Note: the PDK is modified. The flow below ran on ASAP7 with modified .lib files, in which the cells' delays, pin capacitances and power were randomly rescaled. The results are therefore not those of the original ASAP7. The other PDK files (.lef, .gds, wire RC) are unchanged.

## src/rtl/matrix_result_streamer.sv

```systemverilog
// Streams an NxN result matrix out of a 1-cycle-latency memory in row-major
// order through a 2-entry output FIFO with a valid/ready handshake.
// Ports:
//   clk, rst               clock and synchronous active-high reset
//   start, n_size          stream request and matrix dimension N (1..MAX_SIZE)
//   busy, done, err        status: stream active, completion pulse, bad-N pulse
//   rd_en, rd_row, rd_col  read request to result memory
//   rd_data                memory data, valid one cycle after rd_en
//   out_data, out_valid, out_ready, out_eol, out_last  output stream
module matrix_result_streamer #(
  parameter int unsigned MAX_SIZE = 16,
  parameter int unsigned DATA_W   = 32,
  parameter int unsigned IDX_W    = $clog2(MAX_SIZE)
) (
  input  logic              clk,
  input  logic              rst,
  input  logic              start,
  input  logic [IDX_W:0]    n_size,
  output logic              busy,
  output logic              done,
  output logic              err,
  output logic              rd_en,
  output logic [IDX_W-1:0]  rd_row,
  output logic [IDX_W-1:0]  rd_col,
  input  logic [DATA_W-1:0] rd_data,
  output logic [DATA_W-1:0] out_data,
  output logic              out_valid,
  input  logic              out_ready,
  output logic              out_eol,
  output logic              out_last
);

  localparam int unsigned CNT_W = IDX_W + 1;

  typedef enum logic [1:0] {IDLE, STREAM, DRAIN} state_t;

  state_t              state_q;
  logic [CNT_W-1:0]    n_q;
  logic [IDX_W-1:0]    row_q;
  logic [IDX_W-1:0]    col_q;
  logic                done_q;
  logic                err_q;
  // Read issued last cycle: its data is on rd_data now, tags ride alongside.
  logic                rd_v_q;
  logic                rd_eol_q;
  logic                rd_last_q;
  logic [DATA_W-1:0]   fifo_data_q [2];
  logic [1:0]          fifo_eol_q;
  logic [1:0]          fifo_last_q;
  logic                wr_ptr_q;
  logic                rd_ptr_q;
  logic [1:0]          count_q;

  logic                pop;
  logic                push;
  logic                col_end;
  logic                row_end;
  logic                n_ok;
  logic [2:0]          occupancy;

  assign n_ok    = (n_size != '0) && (n_size <= CNT_W'(MAX_SIZE));
  assign col_end = ({1'b0, col_q} == (n_q - CNT_W'(1)));
  assign row_end = ({1'b0, row_q} == (n_q - CNT_W'(1)));

  assign out_valid = (count_q != 2'd0);
  assign out_data  = fifo_data_q[rd_ptr_q];
  assign out_eol   = fifo_eol_q[rd_ptr_q];
  assign out_last  = fifo_last_q[rd_ptr_q];
  assign pop       = out_valid && out_ready;
  assign push      = rd_v_q;

  // Credit check: entries held plus data already on its way, minus what
  // leaves this cycle, must leave a free slot for the new read.
  assign occupancy = 3'(count_q) + 3'(rd_v_q) - 3'(pop);
  assign rd_en     = (state_q == STREAM) && (occupancy < 3'd2);

  assign busy   = (state_q != IDLE);
  assign done   = done_q;
  assign err    = err_q;
  assign rd_row = row_q;
  assign rd_col = col_q;

  // Control FSM, read pipeline and output FIFO.
  always_ff @(posedge clk) begin
    if (rst) begin
      state_q        <= IDLE;
      n_q            <= '0;
      row_q          <= '0;
      col_q          <= '0;
      done_q         <= 1'b0;
      err_q          <= 1'b0;
      rd_v_q         <= 1'b0;
      rd_eol_q       <= 1'b0;
      rd_last_q      <= 1'b0;
      fifo_data_q[0] <= '0;
      fifo_data_q[1] <= '0;
      fifo_eol_q     <= '0;
      fifo_last_q    <= '0;
      wr_ptr_q       <= 1'b0;
      rd_ptr_q       <= 1'b0;
      count_q        <= '0;
    end else begin
      done_q    <= 1'b0;
      err_q     <= 1'b0;
      rd_v_q    <= rd_en;
      rd_eol_q  <= col_end;
      rd_last_q <= col_end && row_end;

      if (push) begin
        fifo_data_q[wr_ptr_q] <= rd_data;
        fifo_eol_q[wr_ptr_q]  <= rd_eol_q;
        fifo_last_q[wr_ptr_q] <= rd_last_q;
        wr_ptr_q              <= ~wr_ptr_q;
      end
      if (pop) begin
        rd_ptr_q <= ~rd_ptr_q;
      end
      count_q <= count_q + 2'(push) - 2'(pop);

      case (state_q)
        IDLE: begin
          if (start) begin
            if (n_ok) begin
              n_q     <= n_size;
              row_q   <= '0;
              col_q   <= '0;
              state_q <= STREAM;
            end else begin
              err_q <= 1'b1;
            end
          end
        end
        STREAM: begin
          if (rd_en) begin
            if (col_end) begin
              // Final element requested: keep indices, just wait for drain.
              if (row_end) begin
                state_q <= DRAIN;
              end else begin
                row_q <= row_q + IDX_W'(1);
                col_q <= '0;
              end
            end else begin
              col_q <= col_q + IDX_W'(1);
            end
          end
        end
        DRAIN: begin
          if (pop && out_last) begin
            state_q <= IDLE;
            done_q  <= 1'b1;
          end
        end
        default: state_q <= IDLE;
      endcase
    end
  end

endmodule

```

## config.mk

```make
export PLATFORM = asap7
export DESIGN_NAME = matrix_result_streamer
export DESIGN_NICKNAME = d
export VERILOG_FILES = /design/src/rtl/matrix_result_streamer.sv
export SDC_FILE = /design/constraint.sdc
export NUM_CORES = 1
export LEC_CHECK = 0
export BUFFER_PORTS_ARGS = -buffer_cell BUFx2_ASAP7_75t_R
export CORE_MARGIN = 2.5
export CORE_UTILIZATION = 35
export CORNER = TC
export CTS_CLUSTER_DIAMETER = 20
export DETAILED_ROUTE_END_ITERATION = 8
export PLACE_DENSITY = 0.68
export SETUP_SLACK_MARGIN = 50.0
export SLEW_MARGIN = 15
export SYNTH_ARGS = -nofsm -noshare
export SYNTH_HDL_FRONTEND = slang
export SYNTH_SLANG_ARGS = --single-unit
export TC_NLDM_LIB_FILES = /design/modified/asap7sc7p5t_AO_RVT_TT_nldm_211120.lib /design/modified/asap7sc7p5t_INVBUF_RVT_TT_nldm_220122.lib /design/modified/asap7sc7p5t_OA_RVT_TT_nldm_211120.lib /design/modified/asap7sc7p5t_SIMPLE_RVT_TT_nldm_211120.lib /design/modified/asap7sc7p5t_SEQ_RVT_TT_nldm_220123.lib
```

## constraint.sdc

```tcl
# times in ps, capacitances in fF
create_clock -name clk -period 710 [get_ports clk]
set_input_delay 35.5 -clock clk [delete_from_list [all_inputs] [get_ports clk]]
set_output_delay 35.5 -clock clk [all_outputs]
set_load 0.5 [all_outputs]
```

## asap7_excerpts/config.mk

```make
# From asap7/config.mk (excerpt)
# The design's config.mk overrides what is set with ?=.
export DONT_USE_CELLS          = *x1p*_ASAP7* *xp*_ASAP7*
export DONT_USE_CELLS          += SDF* ICG*
export IO_PLACER_H             ?= M4
export IO_PLACER_V             ?= M5
export MIN_ROUTING_LAYER       ?= M2
export MIN_CLK_ROUTING_LAYER   ?= M4
export MAX_ROUTING_LAYER       ?= M7
```

## asap7_excerpts/tech.lef

```lef
# From asap7/lef/asap7_tech_1x_201209.lef (excerpt)
LAYER M2
  TYPE ROUTING ;
  DIRECTION HORIZONTAL ;
  WIDTH 0.018 ;
  PITCH 0.045 0.036 ;
END M2
LAYER M3
  TYPE ROUTING ;
  DIRECTION VERTICAL ;
  PITCH 0.036 ;
  WIDTH 0.018 ;
END M3
LAYER M4
  TYPE ROUTING ;
  DIRECTION HORIZONTAL ;
  PITCH 0.048 ;
  WIDTH 0.024 ;
END M4
LAYER M5
  TYPE ROUTING ;
  DIRECTION VERTICAL ;
  PITCH 0.048 ;
  WIDTH 0.024 ;
END M5
LAYER M6
  TYPE ROUTING ;
  DIRECTION HORIZONTAL ;
  PITCH 0.064 ;
  WIDTH 0.032 ;
END M6
LAYER M7
  TYPE ROUTING ;
  DIRECTION VERTICAL ;
  PITCH 0.064 ;
  WIDTH 0.032 ;
  TYPE ROUTING ;
  DIRECTION VERTICAL ;
END M7
# From asap7/lef/asap7sc7p5t_28_R_1x_220121a.lef (excerpt)
SITE asap7sc7p5t
  CLASS CORE ;
  SIZE 0.054 BY 0.270 ;
END asap7sc7p5t
```

## asap7_excerpts/setRC.tcl

```tcl
# From asap7/setRC.tcl (excerpt)
# kohm/um and fF/um, for estimates until the routed wires are extracted.
set_layer_rc -layer M2 -resistance 4.62311E-02 -capacitance 1.84542E-01
set_layer_rc -layer M3 -resistance 3.63251E-02 -capacitance 1.53955E-01
set_layer_rc -layer M4 -resistance 2.03083E-02 -capacitance 1.89434E-01
set_layer_rc -layer M5 -resistance 1.93005E-02 -capacitance 1.71593E-01
set_layer_rc -layer M6 -resistance 1.18619E-02 -capacitance 1.76146E-01
set_layer_rc -layer M7 -resistance 1.25311E-02 -capacitance 1.47030E-01
set_wire_rc -signal -resistance 3.23151E-02 -capacitance 1.73323E-01
set_wire_rc -clock -resistance 5.13971E-02 -capacitance 1.44549E-01
```

## asap7_excerpts/modified/cells.lib

```liberty
/* modified .lib (not the original values) */
/* An excerpt, not the whole library; the values are the modified ones that the flow read. It holds,
   for a selection of cell families, the type with the most instances after synthesis (run 1). It
   also covers part of the worst setup path after layout (run 1). Delay tables are given for some
   arcs of that path, cut to the rows and columns near its slews and loads. Where several tables fit
   an arc's edges, the slowest sets its delay; tables that set no delay on this path are left out.
   Further tables are examples, with their first few index points only. All files have the units and
   conditions of the first. Everything else is left out. */
/* /design/modified/asap7sc7p5t_AO_RVT_TT_nldm_211120.lib (modified) */
library (asap7sc7p5t_AO_RVT_TT_nldm_211120) {
  delay_model : table_lookup;
  capacitive_load_unit (1,ff);
  leakage_power_unit : "1pW";
  time_unit : "1ps";
  voltage_unit : "1V";
  nom_voltage : 0.7;
  lu_table_template (delay_template_7x7_x1) {
    variable_1 : input_net_transition;
    variable_2 : total_output_net_capacitance;
  }
  power_lut_template (power_template_7x7_x1) {
    variable_1 : input_transition_time;
    variable_2 : total_output_net_capacitance;
  }
  cell (AO22x1_ASAP7_75t_R) {
    area : 0.13122;
    leakage_power () {
      value : 252.252;
    }
    pin (Y) {
      direction : output;
      function : "(A1 * A2) + (B1 * B2)";
      timing () {
        related_pin : "A1";
        timing_sense : positive_unate;
        timing_type : combinational;
        cell_rise (delay_template_7x7_x1) {
          index_1 ("5, 10");
          index_2 ("0.72, 1.44, 2.88");
          values ( \
            "24.668, 28.8805, 36.2376", \
            "26.0577, 30.2671, 37.6241" \
          );
        }
      }
      internal_power () {
        related_pin : "B2";
        when : "(!A1 * !A2 * B1)";
        rise_power (power_template_7x7_x1) {
          index_1 ("5, 10, 20");
          index_2 ("0.72, 1.44");
          values ( \
            "0.0902616, 0.0939609", \
            "0.0878004, 0.0911221", \
            "0.0836407, 0.0858271" \
          );
        }
      }
    }
    pin (A1) {
      direction : input;
      capacitance : 0.321026;
      rise_capacitance : 0.321026;
      fall_capacitance : 0.320553;
    }
    pin (A2) {
      direction : input;
      capacitance : 0.351375;
      rise_capacitance : 0.347663;
      fall_capacitance : 0.351375;
    }
    pin (B1) {
      direction : input;
      capacitance : 0.341362;
      rise_capacitance : 0.341362;
      fall_capacitance : 0.336767;
    }
    pin (B2) {
      direction : input;
      capacitance : 0.36416;
      rise_capacitance : 0.36416;
      fall_capacitance : 0.363986;
    }
  }
}
/* /design/modified/asap7sc7p5t_INVBUF_RVT_TT_nldm_220122.lib (modified) */
library (asap7sc7p5t_INVBUF_RVT_TT_nldm_211120) {
  lu_table_template (delay_template_7x7_x1) {
    variable_1 : input_net_transition;
    variable_2 : total_output_net_capacitance;
  }
  power_lut_template (power_template_7x7_x1) {
    variable_1 : input_transition_time;
    variable_2 : total_output_net_capacitance;
  }
  cell (BUFx2_ASAP7_75t_R) {
    area : 0.0729;
    leakage_power () {
      value : 395.635;
    }
    pin (Y) {
      direction : output;
      function : "A";
      timing () {
        related_pin : "A";
        timing_sense : positive_unate;
        timing_type : combinational;
        cell_rise (delay_template_7x7_x1) {
          index_1 ("10, 20");
          index_2 ("1.44, 2.88");
          values ( \
            "33.5206, 39.3352", \
            "39.3076, 45.1615" \
          );
        }
      }
      internal_power () {
        related_pin : "A";
        rise_power (power_template_7x7_x1) {
          index_1 ("5, 10, 20");
          index_2 ("1.44, 2.88, 5.76");
          values ( \
            "0.106014, 0.111083, 0.115661", \
            "0.10379, 0.108439, 0.113623", \
            "0.0991622, 0.10213, 0.105459" \
          );
        }
      }
    }
    pin (A) {
      direction : input;
      capacitance : 0.432766;
      rise_capacitance : 0.432766;
      fall_capacitance : 0.432726;
    }
  }
  cell (BUFx6f_ASAP7_75t_R) {
    area : 0.1458;
    pin (Y) {
      direction : output;
      function : "A";
      timing () {
        related_pin : "A";
        timing_sense : positive_unate;
        timing_type : combinational;
        cell_fall (delay_template_7x7_x1) {
          index_1 ("160, 320");
          index_2 ("11.52, 23.04, 46.08, 92.16");
          values ( \
            "95.7515, 108.583, 131.503, 176.321", \
            "124.907, 138.643, 162.25, 206.667" \
          );
        }
      }
    }
    pin (A) {
      direction : input;
      capacitance : 0.974325;
      rise_capacitance : 0.973369;
      fall_capacitance : 0.974325;
    }
  }
  cell (INVx1_ASAP7_75t_R) {
    area : 0.04374;
    leakage_power () {
      value : 81.3425;
    }
    pin (Y) {
      direction : output;
      function : "!A";
      timing () {
        related_pin : "A";
        timing_sense : negative_unate;
        timing_type : combinational;
        cell_rise (delay_template_7x7_x1) {
          index_1 ("5, 10, 20");
          index_2 ("0.72, 1.44");
          values ( \
            "7.87415, 11.219", \
            "9.91727, 13.2421", \
            "13.2162, 17.4062" \
          );
        }
      }
    }
    pin (A) {
      direction : input;
      capacitance : 0.495942;
      rise_capacitance : 0.495942;
      fall_capacitance : 0.495718;
    }
  }
}
/* /design/modified/asap7sc7p5t_OA_RVT_TT_nldm_211120.lib (modified) */
library (asap7sc7p5t_OA_RVT_TT_nldm_211120) {
  lu_table_template (delay_template_7x7_x1) {
    variable_1 : input_net_transition;
    variable_2 : total_output_net_capacitance;
  }
  cell (OA21x2_ASAP7_75t_R) {
    area : 0.10206;
    leakage_power () {
      value : 330.749;
    }
    pin (Y) {
      direction : output;
      function : "(A1 * B) + (A2 * B)";
      timing () {
        related_pin : "B";
        timing_sense : positive_unate;
        timing_type : combinational;
        when : "(A1 * !A2)";
        cell_rise (delay_template_7x7_x1) {
          index_1 ("40, 80, 160");
          index_2 ("1.44, 2.88");
          values ( \
            "48.0441, 54.1362", \
            "58.044, 64.3019", \
            "72.0163, 78.5708" \
          );
        }
      }
    }
    pin (A1) {
      direction : input;
      capacitance : 0.42156;
      rise_capacitance : 0.41583;
      fall_capacitance : 0.42156;
    }
    pin (A2) {
      direction : input;
      capacitance : 0.444517;
      rise_capacitance : 0.443782;
      fall_capacitance : 0.444517;
    }
    pin (B) {
      direction : input;
      capacitance : 0.435217;
      rise_capacitance : 0.435217;
      fall_capacitance : 0.429484;
    }
  }
}
/* /design/modified/asap7sc7p5t_SIMPLE_RVT_TT_nldm_211120.lib (modified) */
library (asap7sc7p5t_SIMPLE_RVT_TT_nldm_211120) {
  lu_table_template (delay_template_7x7_x1) {
    variable_1 : input_net_transition;
    variable_2 : total_output_net_capacitance;
  }
  cell (AND3x1_ASAP7_75t_R) {
    area : 0.08748;
    leakage_power () {
      value : 268.022;
    }
    pin (Y) {
      direction : output;
      function : "(A * B * C)";
      timing () {
        related_pin : "A";
        timing_sense : positive_unate;
        timing_type : combinational;
        cell_rise (delay_template_7x7_x1) {
          index_1 ("5, 10");
          index_2 ("0.72, 1.44");
          values ( \
            "41.397, 48.5458", \
            "43.8461, 51.0842" \
          );
        }
      }
    }
    pin (A) {
      direction : input;
      capacitance : 0.55437;
      rise_capacitance : 0.553756;
      fall_capacitance : 0.55437;
    }
    pin (B) {
      direction : input;
      capacitance : 0.519834;
      rise_capacitance : 0.519834;
      fall_capacitance : 0.508635;
    }
    pin (C) {
      direction : input;
      capacitance : 0.519153;
      rise_capacitance : 0.519153;
      fall_capacitance : 0.50692;
    }
  }
  cell (NAND2x1_ASAP7_75t_R) {
    area : 0.08748;
    leakage_power () {
      value : 128.642;
    }
    pin (Y) {
      direction : output;
      function : "(!A) + (!B)";
      timing () {
        related_pin : "B";
        timing_sense : negative_unate;
        timing_type : combinational;
        cell_rise (delay_template_7x7_x1) {
          index_1 ("20, 40, 80");
          index_2 ("0.72, 1.44");
          values ( \
            "23.4228, 29.5326", \
            "31.2856, 39.6216", \
            "42.5088, 54.0258" \
          );
        }
      }
    }
    pin (A) {
      direction : input;
      capacitance : 0.950576;
      rise_capacitance : 0.950576;
      fall_capacitance : 0.915812;
    }
    pin (B) {
      direction : input;
      capacitance : 0.950718;
      rise_capacitance : 0.949289;
      fall_capacitance : 0.950718;
    }
  }
  cell (NOR3x1_ASAP7_75t_R) {
    area : 0.16038;
    leakage_power () {
      value : 140.529;
    }
    pin (Y) {
      direction : output;
      function : "(!A * !B * !C)";
      timing () {
        related_pin : "A";
        timing_sense : negative_unate;
        timing_type : combinational;
        cell_rise (delay_template_7x7_x1) {
          index_1 ("5, 10");
          index_2 ("0.72, 1.44, 2.88");
          values ( \
            "14.6614, 19.4418, 28.7275", \
            "16.8162, 21.7291, 30.9459" \
          );
        }
      }
    }
    pin (A) {
      direction : input;
      capacitance : 1.30268;
      rise_capacitance : 1.30268;
      fall_capacitance : 1.29963;
    }
    pin (B) {
      direction : input;
      capacitance : 1.26543;
      rise_capacitance : 1.2147;
      fall_capacitance : 1.26543;
    }
    pin (C) {
      direction : input;
      capacitance : 1.22285;
      rise_capacitance : 1.16676;
      fall_capacitance : 1.22285;
    }
  }
  cell (OR3x1_ASAP7_75t_R) {
    area : 0.08748;
    leakage_power () {
      value : 210.415;
    }
    pin (Y) {
      direction : output;
      function : "(A) + (B) + (C)";
      timing () {
        related_pin : "A";
        timing_sense : positive_unate;
        timing_type : combinational;
        cell_rise (delay_template_7x7_x1) {
          index_1 ("5, 10");
          index_2 ("0.72, 1.44");
          values ( \
            "21.9528, 27.0022", \
            "24.7177, 29.7576" \
          );
        }
      }
    }
    pin (A) {
      direction : input;
      capacitance : 0.431802;
      rise_capacitance : 0.431802;
      fall_capacitance : 0.430271;
    }
    pin (B) {
      direction : input;
      capacitance : 0.403735;
      rise_capacitance : 0.395472;
      fall_capacitance : 0.403735;
    }
    pin (C) {
      direction : input;
      capacitance : 0.403944;
      rise_capacitance : 0.39491;
      fall_capacitance : 0.403944;
    }
  }
  cell (XNOR2x2_ASAP7_75t_R) {
    area : 0.16038;
    leakage_power () {
      value : 532.208;
    }
    pin (Y) {
      direction : output;
      function : "(A * B) + (!A * !B)";
      timing () {
        related_pin : "A";
        timing_sense : positive_unate;
        timing_type : combinational;
        when : "B";
        cell_rise (delay_template_7x7_x1) {
          index_1 ("5, 10");
          index_2 ("1.44, 2.88, 5.76");
          values ( \
            "37.0912, 43.3509, 54.1007", \
            "39.0469, 45.3057, 56.0577" \
          );
        }
      }
    }
    pin (A) {
      direction : input;
      capacitance : 0.768397;
      rise_capacitance : 0.76503;
      fall_capacitance : 0.768397;
    }
    pin (B) {
      direction : input;
      capacitance : 0.742875;
      rise_capacitance : 0.742875;
      fall_capacitance : 0.660258;
    }
  }
}
/* /design/modified/asap7sc7p5t_SEQ_RVT_TT_nldm_220123.lib (modified) */
library (asap7sc7p5t_SEQ_RVT_TT_nldm_220123) {
  lu_table_template (delay_template_7x7) {
    variable_1 : input_net_transition;
    variable_2 : total_output_net_capacitance;
  }
  power_lut_template (passive_power_template_7x1) {
    variable_1 : input_transition_time;
  }
  cell (DFFHQNx1_ASAP7_75t_R) {
    area : 0.2916;
    leakage_power () {
      value : 319.334;
    }
    pin (QN) {
      direction : output;
      function : "IQN";
    }
    pin (CLK) {
      direction : input;
      capacitance : 0.365547;
      rise_capacitance : 0.36534;
      fall_capacitance : 0.365547;
      internal_power () {
        when : "(!D * !QN)";
        fall_power (passive_power_template_7x1) {
          index_1 ("5, 10");
          values ( \
            "0.464808, 0.462028" \
          );
        }
      }
    }
    pin (D) {
      direction : input;
      capacitance : 0.430293;
      rise_capacitance : 0.430293;
      fall_capacitance : 0.427894;
    }
    ff (IQN,IQNN) {
      clocked_on : "CLK";
      next_state : "!D";
    }
  }
  cell (DFFHQNx3_ASAP7_75t_R) {
    area : 0.32076;
    pin (QN) {
      direction : output;
      function : "IQN";
      timing () {
        related_pin : "CLK";
        timing_sense : non_unate;
        timing_type : rising_edge;
        cell_fall (delay_template_7x7) {
          index_1 ("20, 40, 80");
          index_2 ("11.52, 23.04, 46.08");
          values ( \
            "161.249, 191.011, 240.088", \
            "170.857, 200.627, 249.708", \
            "184.043, 213.893, 262.9" \
          );
        }
      }
    }
    pin (CLK) {
      direction : input;
      capacitance : 0.365952;
      rise_capacitance : 0.365952;
      fall_capacitance : 0.365744;
    }
    pin (D) {
      direction : input;
      capacitance : 0.430184;
      rise_capacitance : 0.430184;
      fall_capacitance : 0.4281;
    }
    ff (IQN,IQNN) {
      clocked_on : "CLK";
      next_state : "!D";
    }
  }
}
```

# results with the modified .lib
After elaboration in Yosys (flattened, before gate mapping):

Memory sizes are Yosys's and may differ from the RTL's. A register that Yosys moved wholly into a read port is not among the register bits.
Cells that the tools add are included.

* add/subtract/negate cells: 7
* multipliers: 0
* divide/modulo/power cells: 0
* magnitude comparators: 5
* equality and inequality tests: 12
* shift operators: 0
* multiplexer cells: 37
* bitwise logic cells: 5
* reduce and logical (&&, ||, !) cells: 18

Operators with widths (count)
* two-way mux 32 bit: 1
* two-way mux 4 bit: 8
* OR reduction 32 bit: 1
* two-way mux 1 bit: 16
* one-hot mux 4 bit (2 select lines): 2
* inequality test 2 bit (second input constant): 7
* two-way mux 2 bit: 6
* AND reduction 6 bit: 2
* == test 4 x 5 -> 1 bit: 2
* adder 4 x 1 -> 4 bit (second input constant): 2
* logical AND 1 bit: 6
* one-hot mux 2 bit (3 select lines): 1
* nonzero test 2 bit: 3
* <= comparator 5 bit (second input constant): 1
* inverter 1 bit: 5
* AND reduction 5 bit: 1
* nonzero test 5 bit: 1
* subtractor 5 x 1 -> 5 bit (second input constant): 1
* bitwise mux 2 bit: 2
* less-than comparator 1 x 2 -> 1 bit (second input constant): 2
* adder 2 x 1 -> 3 bit: 1
* less-than comparator 3 x 2 -> 1 bit (second input constant): 1
* inequality test 3 bit (second input constant): 1
* AND reduction 3 bit: 1
* 10 further kinds: 10

* register bits: 28
* bits in latches: 0
* bits in writable memories: 64
* bits in read-only memories: 0
* input port bits: 41
* logic and storage cells: 99
* memories kept: 1

Memory list
* fifo_data_q: words 2, bits a word 32, read ports 1, clocked after memory_dff 1, wr ports 2, line 47 `logic [DATA_W-1:0] fifo_data_q [2];`

Logic depth before layout (Yosys ltp):

Gate-level depths: netlist (run 1).

* depth after elaboration: 7
* depth in mapped cells: 8

Worst setup path before layout (run 1):

OpenSTA, ideal clock, no wires.

* path kind: register to register
* start point: register n_q[2]
* end point: register row_q[0] (netlist: rd_row[0])
* library setup time: 34.3 ps
* arrival time: 476.5 ps
* path slack: 199.2 ps
* cell stages (with the launch flop): 8
* path buffers: 1
* period minus slack after synthesis: 510.8 ps
* path through: DFFHQNx1 > AND3x2 > XNOR2x1 > XNOR2x2 > AOI21x1 > OA31x2 > OA21x2 > BUFx2

* word-level cells in the longest chain between the ends: 4
* elaborated cells between the ends (all ways): 6
* those cells by class: 1 x add/sub; 4 x eq/ne; 1 x reduce/logical

RTL lines
* start: declaration: line 38 `logic [CNT_W-1:0] n_q;`
* start signal: assignment: line 124 `n_q <= n_size;`
* subtractor 5 x 1 -> 5 bit (*): line 62, 63
* == test 4 x 5 -> 1 bit (on tied branches): line 63, 62
* inequality test 2 bit (no line)
* AND reduction 6 bit (no line) (*)
* end signal: assignment: line 140 `row_q <= row_q + IDX_W'(1);`
* end: declaration: line 39 `logic [IDX_W-1:0] row_q;`

Every way passes the cells marked *; elsewhere a longest branch is shown, timed or not.
A chain may end at the register's enable or synchronous reset.

Cells and area after synthesis (run 1), for the excerpt's cell types:

Cells by type
* INVx1: count 94, area 4.112 um^2
* DFFHQNx1: count 93, area 27.119 um^2
* AO22x1: count 68, area 8.923 um^2
* BUFx2: count 67, area 4.884 um^2
* NAND2x1: count 45, area 3.937 um^2
* OA21x2: count 40, area 4.082 um^2
* AND3x1: count 13, area 1.137 um^2
* XNOR2x2: count 8, area 1.283 um^2
* OR3x1: count 8, area 0.700 um^2
* NOR3x1: count 2, area 0.321 um^2
* BUFx6f: count 2, area 0.292 um^2
* types not in the excerpt (27): count 76, area 9.185 um^2
* total: count 516, area 65.974 um^2

Slew, load and delay along the final worst setup path (run 1):

Extracted parasitics: loads include the wires, and delays are computed at the effective capacitance, not at the whole load.

* path kind: register to output
* clock arrival at the launching flip-flop: 117.6 ps

Arcs
* DFFHQNx3: pins CLK to QN, transitions rise to fall, wire delay to the input 0.0 ps, input slew 44.7 ps, fanout 35, output load 30.65 fF, cell delay 206.6 ps, arrival at the output 324.2 ps
* BUFx6f: pins A to Y, transitions fall to fall, wire delay to the input 16.3 ps, input slew 187.0 ps, fanout 30, output load 24.62 fF, cell delay 112.8 ps, arrival at the output 453.2 ps
* NAND2x1: pins B to Y, transitions fall to rise, wire delay to the input 7.7 ps, input slew 72.7 ps, fanout 1, output load 0.70 fF, cell delay 40.1 ps, arrival at the output 501.1 ps
* OA21x2: pins B to Y, transitions rise to rise, wire delay to the input 0.1 ps, input slew 42.3 ps, fanout 1, output load 0.65 fF, cell delay 45.3 ps, arrival at the output 546.5 ps
* BUFx2: pins A to Y, transitions rise to rise, wire delay to the input 0.1 ps, input slew 17.9 ps, fanout 1, output load 0.80 fF, cell delay 35.5 ps, arrival at the output 582.0 ps

* arrival time: 582.1 ps
* data required time: 674.5 ps
* path slack: 92.4 ps

# results with the modified .lib
==> run_results.csv, run 1 <==
group,metric,value,unit
clock_tree,cts_buffer_depth,2,
sta,max_slew_margin,32.5,%
worst_setup_path,critPathKind,"flip-flop to primary output",
logic_synthesis,yosysTopAreaCell,"DFFHQNx1",
sta,tns,0,ps
grt,use_m4,2.52,%
floorplan,fp.dieH,18.7,um
route,via_count,4987,
sta,finalSetupViolations,0,
clock_tree,h-tree-depth,3,
sta,hold_viol_final,0,
worst_setup_path,rr_endpoint,"state_q[1]$_SDFFE_PP0P_",
floorplan,die_area,351,um^2
final_layout,n_antenna_cell,0,
sta,clock_skew,8.14,ps
route,routed_wl,1520,um
grt,globalRouteOverflowTotal,0,
sta,fin_crit,618,ps
placement,hpwl,999,um
grt,grtUsageTotal,5.21,%
min_path,min_to,"fifo_data_q[1][6]$_SDFFCE_PN0P_",
worst_setup_path,critPathMaxFanout,35,
grt,m3_usage,10.3,%
logic_synthesis,synth_cells,516,
logic_synthesis,yosysMostFrequentCell,"INVx1",
logic_synthesis,synth_flop_cell,"DFFHQNx1",
grt,grt_pass1_vias,4768,
clock_tree,hold_buffers,131,
route,dr.pass1.iters,4,
power,power.density,3460,nW/um^2
clock_tree,clk_pin_slew,48,ps
worst_setup_path,rrSetupSlack,158,ps
sta,slew_violations,0,
placement,io_buffers,87,
floorplan,die_w,18.7,um
logic_synthesis,synthTopCellsByArea,"DFFHQNx1 41%, AO22x1 14%, BUFx2 7.4%, INVx1 6.2%, OA21x2 6.2%",
floorplan,num_rows,50,
logic_synthesis,ys_async_sr_fraction,0,%
route,wire_per_inst,1.91,um
worst_setup_path,start_kind,"flip-flop",
floorplan,initial_core_util,35.8,%
route,route.detailed.drc,0,
clock_tree,clock_latency,119,ps
clock_tree,numCtsBuffers,9,
logic_synthesis,synth_cell_types,38,
status,outcome,"finished, final reports clean",
logic_synthesis,synth_top_area_share,41.1,%
logic_synthesis,syn_area_per_cell,0.128,um^2
logic_synthesis,synth_seq_cells,93,
sta,fmax,1620,MHz
floorplan,io_pins,88,
grt,globalRoute.busiestLayer,"M2",
worst_setup_path,reg2regPathDepth,6,
worst_setup_path,endpoint_kind,"primary output",
worst_setup_path,r2r-start,"n_q[0]$_SDFFE_PP0P_",
sta,tightest_slew,216,ps
sta,hold_slack,25.5,ps
logic_synthesis,syn_nets,557,
min_path,hold_class,"input port to flip-flop",
route,ant_nets,0,
route,first_iter_violations,104,
logic_synthesis,yosysWarnings,1,
final_layout,drive_above_1_share,48.3,%
min_path,min_from,"rd_data[6]",
route,avgViaCountPerCell,6.27,
logic_synthesis,synth_area,66.0,um^2
clock_tree,cts_resized,0,
min_path,holdPathStages,5,
job,max_cap_viol_count,0,
sta,rsz0062_at_grt,"no",
final_layout,fin_util,44.8,%
floorplan,core-area,184,um^2
grt,grt_pass1_wl,2360,um
final_layout,area.growth.synth_to_final,25.4,%
worst_setup_path,required,675,ps
logic_synthesis,ys_top_cells_by_count,"94 x INVx1, 93 x DFFHQNx1, 68 x AO22x1",
final_layout,nets,732,
grt,use_m2,11.1,%
logic_synthesis,ys_seq_area_share,41.1,%
grt,grt_max_degree,36,
clock_tree,cts_root_buffer,"BUFx4",
placement,place_congestion,0.522,
power,leakagePower,155,nW
clock_tree,cts_setup_buffers,0,
clock_tree,cts_sinks,93,
power,max-vdd-ir-drop,0.901,mV
clock_tree,tritoncts,"done",
sta,period_share,87.0,%
worst_setup_path,arrival,582,ps
-- state kept, by name, indices dropped and copies added, names as in the netlist, named ones only --
register     count
wr_ptr_q         1
rd_last_q        1
count_q          2
rd_eol_q         1
push             1
rd_ptr_q         1
fifo_eol_q       2
n_q              5
rd_col           4
rd_row           4
fifo_data_q     64
done             1
err              1
state_q          2
fifo_last_q      2
-- worst max-delay path, stage by stage, from the launching register on --
cell and delay [ps]:
DFFHQNx3 207, BUFx6f 113, NAND2x1 40, OA21x2 45
BUFx2 35
-- area by class of cell --
cell class	count	area, um^2
Fill cell	871	102
Sequential cell	93	27.1
Tap cell	100	2.92
Clock inverter	5	0.714
Clock buffer	11	1.20
Inverter	94	4.11
Multi-Input combinational cell	258	29.4
Timing Repair Buffer	235	17.2
-- how the worst max path moves through the flow --
stage / from / endpoint / slack, ps / depth (start not counted)
2_1_floorplan: n_q[2]$_SDFFE_PP0P_ / rd_row[0]$_SDFFE_PP0P_ / 199 / 7
3_3_place_gp: n_q[0]$_SDFFE_PP0P_ / state_q[1]$_SDFFE_PP0P_ / 186 / 6
3_5_place_dp: n_q[0]$_SDFFE_PP0P_ / state_q[1]$_SDFFE_PP0P_ / 180 / 6
4_1_cts: flip-flop / out_data[19] / 100 / 4
5_1_grt: flip-flop / out_data[14] / 70 / 4
6_report: flip-flop / out_data[14] / 92 / 4
-- placed cells by master (no fill, tap or decap), types with 9 or more instances in the layout --
cell type / n
INVx1: 94
NAND2x1: 45
AND2x2: 9
DFFHQNx1: 92
OA21x2: 40
BUFx4: 9
AO21x1: 9
AO22x1: 68
BUFx2: 233
AND3x1: 13
-- through the flow --
stage	power, W	worst slack [ps]	cell area (um^2)	instances
final	0.000286	92.4	82.7	796
after detailed placement	0.000214	180	70.2	635
after floorplan	0.000202	199	66.0	516
after global placement	0.000213	186	70.2	635
after CTS	0.000287	100	81.7	782
after global routing	0.000298	70.4	82.7	796
-- cell families (layout without fill, tap and decap cells) --
logic type / count (synthesis) / count (layout) / share of synthesized area [%]
flops: 93 / 93 / 41.1
simple gates: 101 / 101 / 14.4
xor+xnor: 15 / 15 / 3.67
compound gates: 142 / 142 / 26.5
buf+inv: 165 / 345 / 14.3
-- power breakdown --
group	total (W)	switching [W]	internal (W)
clock	0.0000703	0.0000477	0.0000226
combinational	0.0000746	0.0000349	0.0000396
sequential	0.000141	0.00000822	0.000133
total	0.000286	0.0000908	0.000195
-- routing by layer --
| layer | wire length [um] | share of wire, % | vias up |
|---|---|---|---|
| M5 | 44 | 2.9 | 0 |
| M1 | - | - | 2030 |
| M4 | 168 | 11 | 41 |
| M3 | 719 | 47 | 278 |
| M7 | 0 | 0 | - |
| M2 | 588 | 39 | 2638 |
| M6 | 0 | 0 | 0 |
Note: power is estimated with default switching activity, not from simulation.
==> inputs of run 2 (changes only) <==
==> constraint.sdc (replaced) <==
# times in ps, capacitances in fF
create_clock -name clk -period 710 [get_ports clk]
set_input_delay 0 -clock clk [delete_from_list [all_inputs] [get_ports clk]]
set_output_delay 0 -clock clk [all_outputs]
set_load 0.5 [all_outputs]
# results with the modified .lib
==> run 2 against run 1 <==
Sequential cell count is the same. Die area is the same. Hold slack lost 14 ps. Setup slack gained 60 ps. Clock power shrank 2%. Sequential power is essentially flat. Total power grew 0.68%. Register-to-register slack lost 5 ps. Cell count grew 5.0%. Sequential share of layout area shrank 1.0 points. Routed wire length grew 7.1%. Non-clock buffer count grew 40.
==> run_results.csv, run 2 (same netlist as run 1, synthesis figures left out) <==
group,metric,value,unit
status,outcome,"finished, final reports clean",
sta,fin_crit,557,ps
placement,io_buffers,87,
floorplan,initial_core_util,35.8,%
final_layout,reg.largest.list,"fifo_data_q (64), n_q (5)",
route,dr.pass1.iters,2,
final_layout,largest_register_ffs,64,
placement,post_dp_cell_area,70.2,um^2
sta,fmax,1790,MHz
grt,grtUsageTotal,5.23,%
sta,hold_viol_final,0,
route,wire_per_inst,1.95,um
route,route.detailed.drc,0,
power,max-vdd-ir-drop,0.856,mV
grt,grt_pass1_wl,2370,um
floorplan,fp.dieH,18.7,um
grt,use_m2,11.0,%
sta,tns,0,ps
min_path,min_to,"done$_SDFF_PP0_",
clock_tree,tritoncts,"done",
final_layout,regMostFlops,"fifo_data_q",
clock_tree,clk_pin_slew,46,ps
worst_setup_path,critPathSlowestCell,"DFFHQNx1",
final_layout,finalNonFillerCells,836,
final_layout,n_antenna_cell,0,
grt,use_m4,2.45,%
worst_setup_path,start_kind,"flip-flop",
grt,m3_usage,10.5,%
placement,place_congestion,0.521,
placement,dp.cells,635,
floorplan,die_w,18.7,um
clock_tree,cts_sinks,93,
sta,clock_skew,8.20,ps
floorplan,io_pins,88,
route,routed_wl,1630,um
final_layout,layout_common_cells,"272 x BUFx2, 94 x INVx1, 92 x DFFHQNx1",
grt,globalRoute.busiestLayer,"M2",
worst_setup_path,critPathMaxFanout,7,
worst_setup_path,worstPathCellList,"AND3x2 -> XNOR2x1 -> XNOR2x2 -> AND4x2 -> OA211x2 -> NOR2x2 -> BUFx2",
clock_tree,cts_buffer_depth,2,
power,power.density,3370,nW/um^2
floorplan,core-area,184,um^2
sta,finalSetupViolations,0,
sta,max_slew_margin,40.4,%
route,ant_nets,0,
worst_setup_path,critPathKind,"flip-flop to flip-flop",
worst_setup_path,reg2regPathDepth,7,
clock_tree,cts_setup_buffers,0,
worst_setup_path,rrSetupSlack,153,ps
grt,globalRouteOverflowTotal,0,
min_path,holdPathStages,5,
worst_setup_path,endpoint_kind,"flip-flop",
sta,slew_violations,0,
power,leakagePower,163,nW
floorplan,die_area,351,um^2
route,avgViaCountPerCell,6.27,
grt,grt_max_degree,65,
final_layout,nets,772,
clock_tree,h-tree-depth,3,
sta,tightest_slew,191,ps
worst_setup_path,r2r-start,"n_q[0]$_SDFFE_PP0P_",
final_layout,drive_above_1_share,51.1,%
sta,period_share,78.5,%
final_layout,area.growth.synth_to_final,29.4,%
floorplan,num_rows,50,
route,first_iter_violations,87,
grt,grt_pass1_vias,4961,
final_layout,fin_area,85.4,um^2
min_path,min_from,"out_ready",
worst_setup_path,arrival,684,ps
clock_tree,clock_latency,119,ps
final_layout,mostFrequentLayoutCell,"BUFx2",
worst_setup_path,cpPeakStageDelay,139,ps
min_path,hold_class,"input port to flip-flop",
worst_setup_path,rr_endpoint,"state_q[0]$_SDFFE_PP0P_",
placement,hpwl,1010,um
clock_tree,cts_root_buffer,"BUFx4",
final_layout,num-fill-cells,889,
worst_setup_path,required,837,ps
route,via_count,5240,
clock_tree,numCtsBuffers,9,
job,max_cap_viol_count,0,
sta,rsz0062_at_grt,"no",
## run 2: worst max-delay path, delay by kind of cell (launching register included)
family / cells / cell delay (ps)
and+or+nand+nor: 3 / 196
DFF: 1 / 139
xor gates and xnor gates: 2 / 123
AOI/OAI and AO/OA: 1 / 65
buffers and inverters: 1 / 44
## run 2: worst max-delay path by stage
stage                                    from                      end  slack [ps]
after floorplan           n_q[2]$_SDFFE_PP0P_   rd_row[0]$_SDFFE_PP0P_         199
final                     n_q[0]$_SDFFE_PP0P_  state_q[0]$_SDFFE_PP0P_         153
after CTS                 n_q[0]$_SDFFE_PP0P_  state_q[1]$_SDFFE_PP0P_         169
after detailed placement  n_q[0]$_SDFFE_PP0P_  state_q[1]$_SDFFE_PP0P_         177
after global placement    n_q[0]$_SDFFE_PP0P_  state_q[1]$_SDFFE_PP0P_         187
after global routing      n_q[0]$_SDFFE_PP0P_  state_q[0]$_SDFFE_PP0P_         136
## run 2: what timing repair did
action,CTS,global route
gates resized for setup,0,0
hold buffers,131,54
endpoints found under the hold margin,83,39
## run 2: where the power goes
part           leakage, nW  switching [W]  internal [W]
Sequential            28.6     0.00000569      0.000133
Clock                 4.91      0.0000471     0.0000216
Combinational          130      0.0000390     0.0000416
Total                  163      0.0000917      0.000196
## run 2: layout make-up
cell class                 instances  area, um^2  area share (%)
timing repair buffer             275        20.1            23.6
inverter                          94        4.11            4.82
sequential                        93        27.1            31.8
tap                              100        2.92            3.42
clock inverter                     6       0.569           0.666
clock buffer                      10        1.09            1.28
multi-input combinational        258        29.4            34.4
## run 2: metrics by stage
stage                     util, %  power, W  hold WS (ps)  setup slack (ps)
after floorplan                 -  0.000202          3.12               199
after global placement       38.1  0.000213          34.2               187
after detailed placement     38.1  0.000214          34.8               177
after CTS                    44.2  0.000286          -106               169
after global routing         46.3  0.000300          8.49               136
final                        46.3  0.000288          11.8               153
## run 2: layer usage
metal | share of wire, % | vias to the layer above | wire, um
M7 | 0 | - | 0
M6 | 0 | 0 | 0
M5 | 3.1 | 0 | 51
M4 | 11 | 45 | 173
M3 | 49 | 306 | 797
M2 | 37 | 2779 | 606
M1 | - | 2110 | -
==> inputs of run 3 (changes only) <==
--- a/config.mk
+++ b/config.mk
@@ -5,13 +5,14 @@
 export SDC_FILE = /design/constraint.sdc
 export NUM_CORES = 1
 export LEC_CHECK = 0
+export ABC_AREA = 1
 export BUFFER_PORTS_ARGS = -buffer_cell BUFx2_ASAP7_75t_R
 export CORE_MARGIN = 2.5
 export CORE_UTILIZATION = 35
 export CORNER = TC
 export CTS_CLUSTER_DIAMETER = 20
 export DETAILED_ROUTE_END_ITERATION = 8
-export PLACE_DENSITY = 0.68
+export PLACE_DENSITY = 0.67
 export SETUP_SLACK_MARGIN = 50.0
 export SLEW_MARGIN = 15
 export SYNTH_ARGS = -nofsm -noshare
==> constraint.sdc (replaced) <==
# times in ps, capacitances in fF
create_clock -name clk -period 583 [get_ports clk]
set_input_delay 0 -clock clk [delete_from_list [all_inputs] [get_ports clk]]
set_output_delay 0 -clock clk [all_outputs]
set_load 0.5 [all_outputs]
# results with the modified .lib
==> run 3 against run 2 <==
Global-route usage is 0.064 points lower. Final area is 10% higher. Synthesized area is 5.7% higher. Die area is 4.2% higher. Total power is 29% higher. Register-to-register slack worse by 74 ps. Hold slack worse by 5.5 ps. Sequential cell count stayed put. Setup slack worse by 75 ps. Sequential power is 30% higher. First-iteration DRC count is 6.9% lower. Clock skew is 1.6 ps lower.
==> run_results.csv, run 3 <==
group,metric,value,unit
power,leakagePower,194,nW
power,max-vdd-ir-drop,1.08,mV
worst_setup_path,required,583,ps
worst_setup_path,path_delay_family,"flip-flops",
floorplan,fp.dieH,19.1,um
clock_tree,cts_sinks,93,
clock_tree,h-tree-depth,3,
grt,grtUsageTotal,5.17,%
logic_synthesis,synth_area,69.7,um^2
sta,rsz0062_at_grt,"no",
clock_tree,tritoncts,"done",
final_layout,fin_area,94.2,um^2
floorplan,core-area,193,um^2
logic_synthesis,yosysMostFrequentCell,"INVx1",
final_layout,area.growth.synth_to_final,35.0,%
sta,period_share,86.7,%
logic_synthesis,syn_area_per_cell,0.119,um^2
logic_synthesis,synth_cell_types,32,
placement,io_buffers,87,
route,route.detailed.drc,0,
floorplan,die_area,365,um^2
clock_tree,cts_buffer_depth,2,
floorplan,die_w,19.1,um
final_layout,n_antenna_cell,0,
worst_setup_path,worstPathCellList,"BUFx12f -> NOR2x1 -> AO21x1 -> BUFx2",
logic_synthesis,synth_top_area_share,38.9,%
worst_setup_path,crit_buf_inv,2,
logic_synthesis,ys_async_sr_fraction,0,%
power,power.density,3950,nW/um^2
placement,place_congestion,0.509,
clock_tree,cts_root_buffer,"BUFx4",
floorplan,initial_core_util,36.1,%
sta,clock_skew,6.62,ps
route,wire_per_inst,1.69,um
logic_synthesis,ys_top_cells_by_count,"177 x INVx1, 93 x DFFHQNx1, 64 x AOI22x1",
sta,fmax,1980,MHz
route,routed_wl,1640,um
logic_synthesis,syn_nets,628,
logic_synthesis,yosysWarnings,1,
worst_setup_path,endpoint_kind,"primary output",
final_layout,drive_above_1_share,42.0,%
grt,grt_pass1_vias,5131,
clock_tree,cts_setup_buffers,0,
sta,tns,0,ps
final_layout,reg.largest.list,"fifo_data_q (64), n_q (5)",
clock_tree,clock_latency,118,ps
logic_synthesis,yosysTopAreaCell,"DFFHQNx1",
final_layout,mostFrequentLayoutCell,"BUFx2",
route,first_iter_violations,81,
status,outcome,"finished, final reports clean",
logic_synthesis,synthTopCellsByArea,"DFFHQNx1 39%, AOI22x1 13%, INVx1 11%, NOR2x1 7.4%, AO21x1 5.5%",
sta,fin_crit,505,ps
sta,finalSetupViolations,0,
worst_setup_path,arrival,505,ps
sta,tightest_slew,160,ps
floorplan,io_pins,88,
worst_setup_path,critPathMaxFanout,48,
sta,hold_viol_final,0,
grt,grt_max_degree,49,
floorplan,num_rows,51,
sta,hold_slack,6.22,ps
logic_synthesis,ys_seq_area_share,38.9,%
logic_synthesis,synth_seq_cells,93,
route,dr.pass1.iters,3,
sta,max_slew_margin,50.1,%
final_layout,layout_common_cells,"304 x BUFx2, 177 x INVx1, 91 x DFFHQNx1",
grt,globalRouteOverflowTotal,0,
clock_tree,numCtsBuffers,9,
worst_setup_path,start_kind,"flip-flop",
placement,post_dp_cell_area,76.9,um^2
job,max_cap_viol_count,0,
sta,slew_violations,0,
route,ant_nets,0,
worst_setup_path,cpPeakStageDelay,183,ps
route,via_count,5584,
min_path,hold_class,"input port to flip-flop",
clock_tree,clk_pin_slew,43,ps
logic_synthesis,synth_cells,587,
grt,grt_pass1_wl,2470,um
final_layout,nets,909,
worst_setup_path,critPathSlowestCell,"DFFHQNx3",
worst_setup_path,critPathKind,"flip-flop to primary output",
logic_synthesis,synth_flop_cell,"DFFHQNx1",
final_layout,fin_util,48.7,%
final_layout,largest_register_ffs,64,
route,avgViaCountPerCell,5.73,
placement,hpwl,1030,um
final_layout,regMostFlops,"fifo_data_q",
power,power,0.000372,W
==> run 3: changes by cell type after synthesis, moves of 26 or more <==
cell	change
AO22x1	-64
AOI21x1	+26
AO21x1	+35
OA21x2	-28
INVx1	+83
AOI22x1	+64
NAND2x1	-37
NOR2x1	+57
BUFx2	-35
==> run 3: area by class of cell <==
| class | count | area [um^2] |
|---|---|---|
| fill | 966 | 99.2 |
| multi-input combinational | 270 | 31.1 |
| sequential | 93 | 27.2 |
| timing repair buffer | 309 | 23.1 |
| inverter | 185 | 8.24 |
| tap | 102 | 2.97 |
| clock buffer | 13 | 1.31 |
| clock inverter | 3 | 0.248 |
==> run 3: where the power goes <==
part           switching (W)  internal, W
clock              0.0000532    0.0000258
combinational      0.0000673    0.0000443
sequential         0.0000149     0.000166
total               0.000135     0.000236
==> run 3: path summary, 6_finish.rpt <==
kind,start,end,slack (ps),cells after the start
worst min-delay path,n_size[1],err$_SDFF_PP0_,6,5
worst max-delay path,flip-flop,out_data[2],78,4
worst min register to register,rd_eol_q$_SDFF_PP0_,fifo_eol_q[1]$_SDFFE_PP0P_,86,2
worst max register to register,n_q[1]$_SDFFE_PP0P_,rd_col[0]$_SDFFE_PP0P_,79,6
==> run 3: cells by family (layout without fill, tap and decap cells) <==
group,count (synthesis),in the layout,share of synthesized area (%)
buffers and inverters,224,510,16.5
DFF,93,93,38.9
xor gates and xnor gates,8,8,1.88
AOI/OAI and AO/OA,170,170,30.2
and+or+nand+nor,92,92,12.5
==> run 3: per-layer routing <==
layer  wire [um]  global-route usage [%]
M2           668                    11.6
M3           769                    10.0
M4           148                    2.03
M5            59                    1.54
M6             0                       0
M7             0                       0
==> run 3: timing repair <==
action	4_1_cts	5_1_grt
gates resized for setup	0	3
hold buffers	156	58
endpoints found under the hold margin	84	33
endpoints found under the setup margin	0	27
==> run 3: worst reg2reg max path, stage by stage (launching register included) <==
cell	delay, ps
DFFHQNx1	151
NAND3x2	105
NOR3x1	52
OAI21x1	42
AOI211x1	38
OR4x1	80
AOI21x1	17
==> run 3: stage by stage <==
step	setup slack, ps	cells
2_1_floorplan	137	587
3_3_place_gp	85.8	745
3_5_place_dp	80.8	745
4_1_cts	65.4	917
5_1_grt	55.7	975
6_report	77.5	975
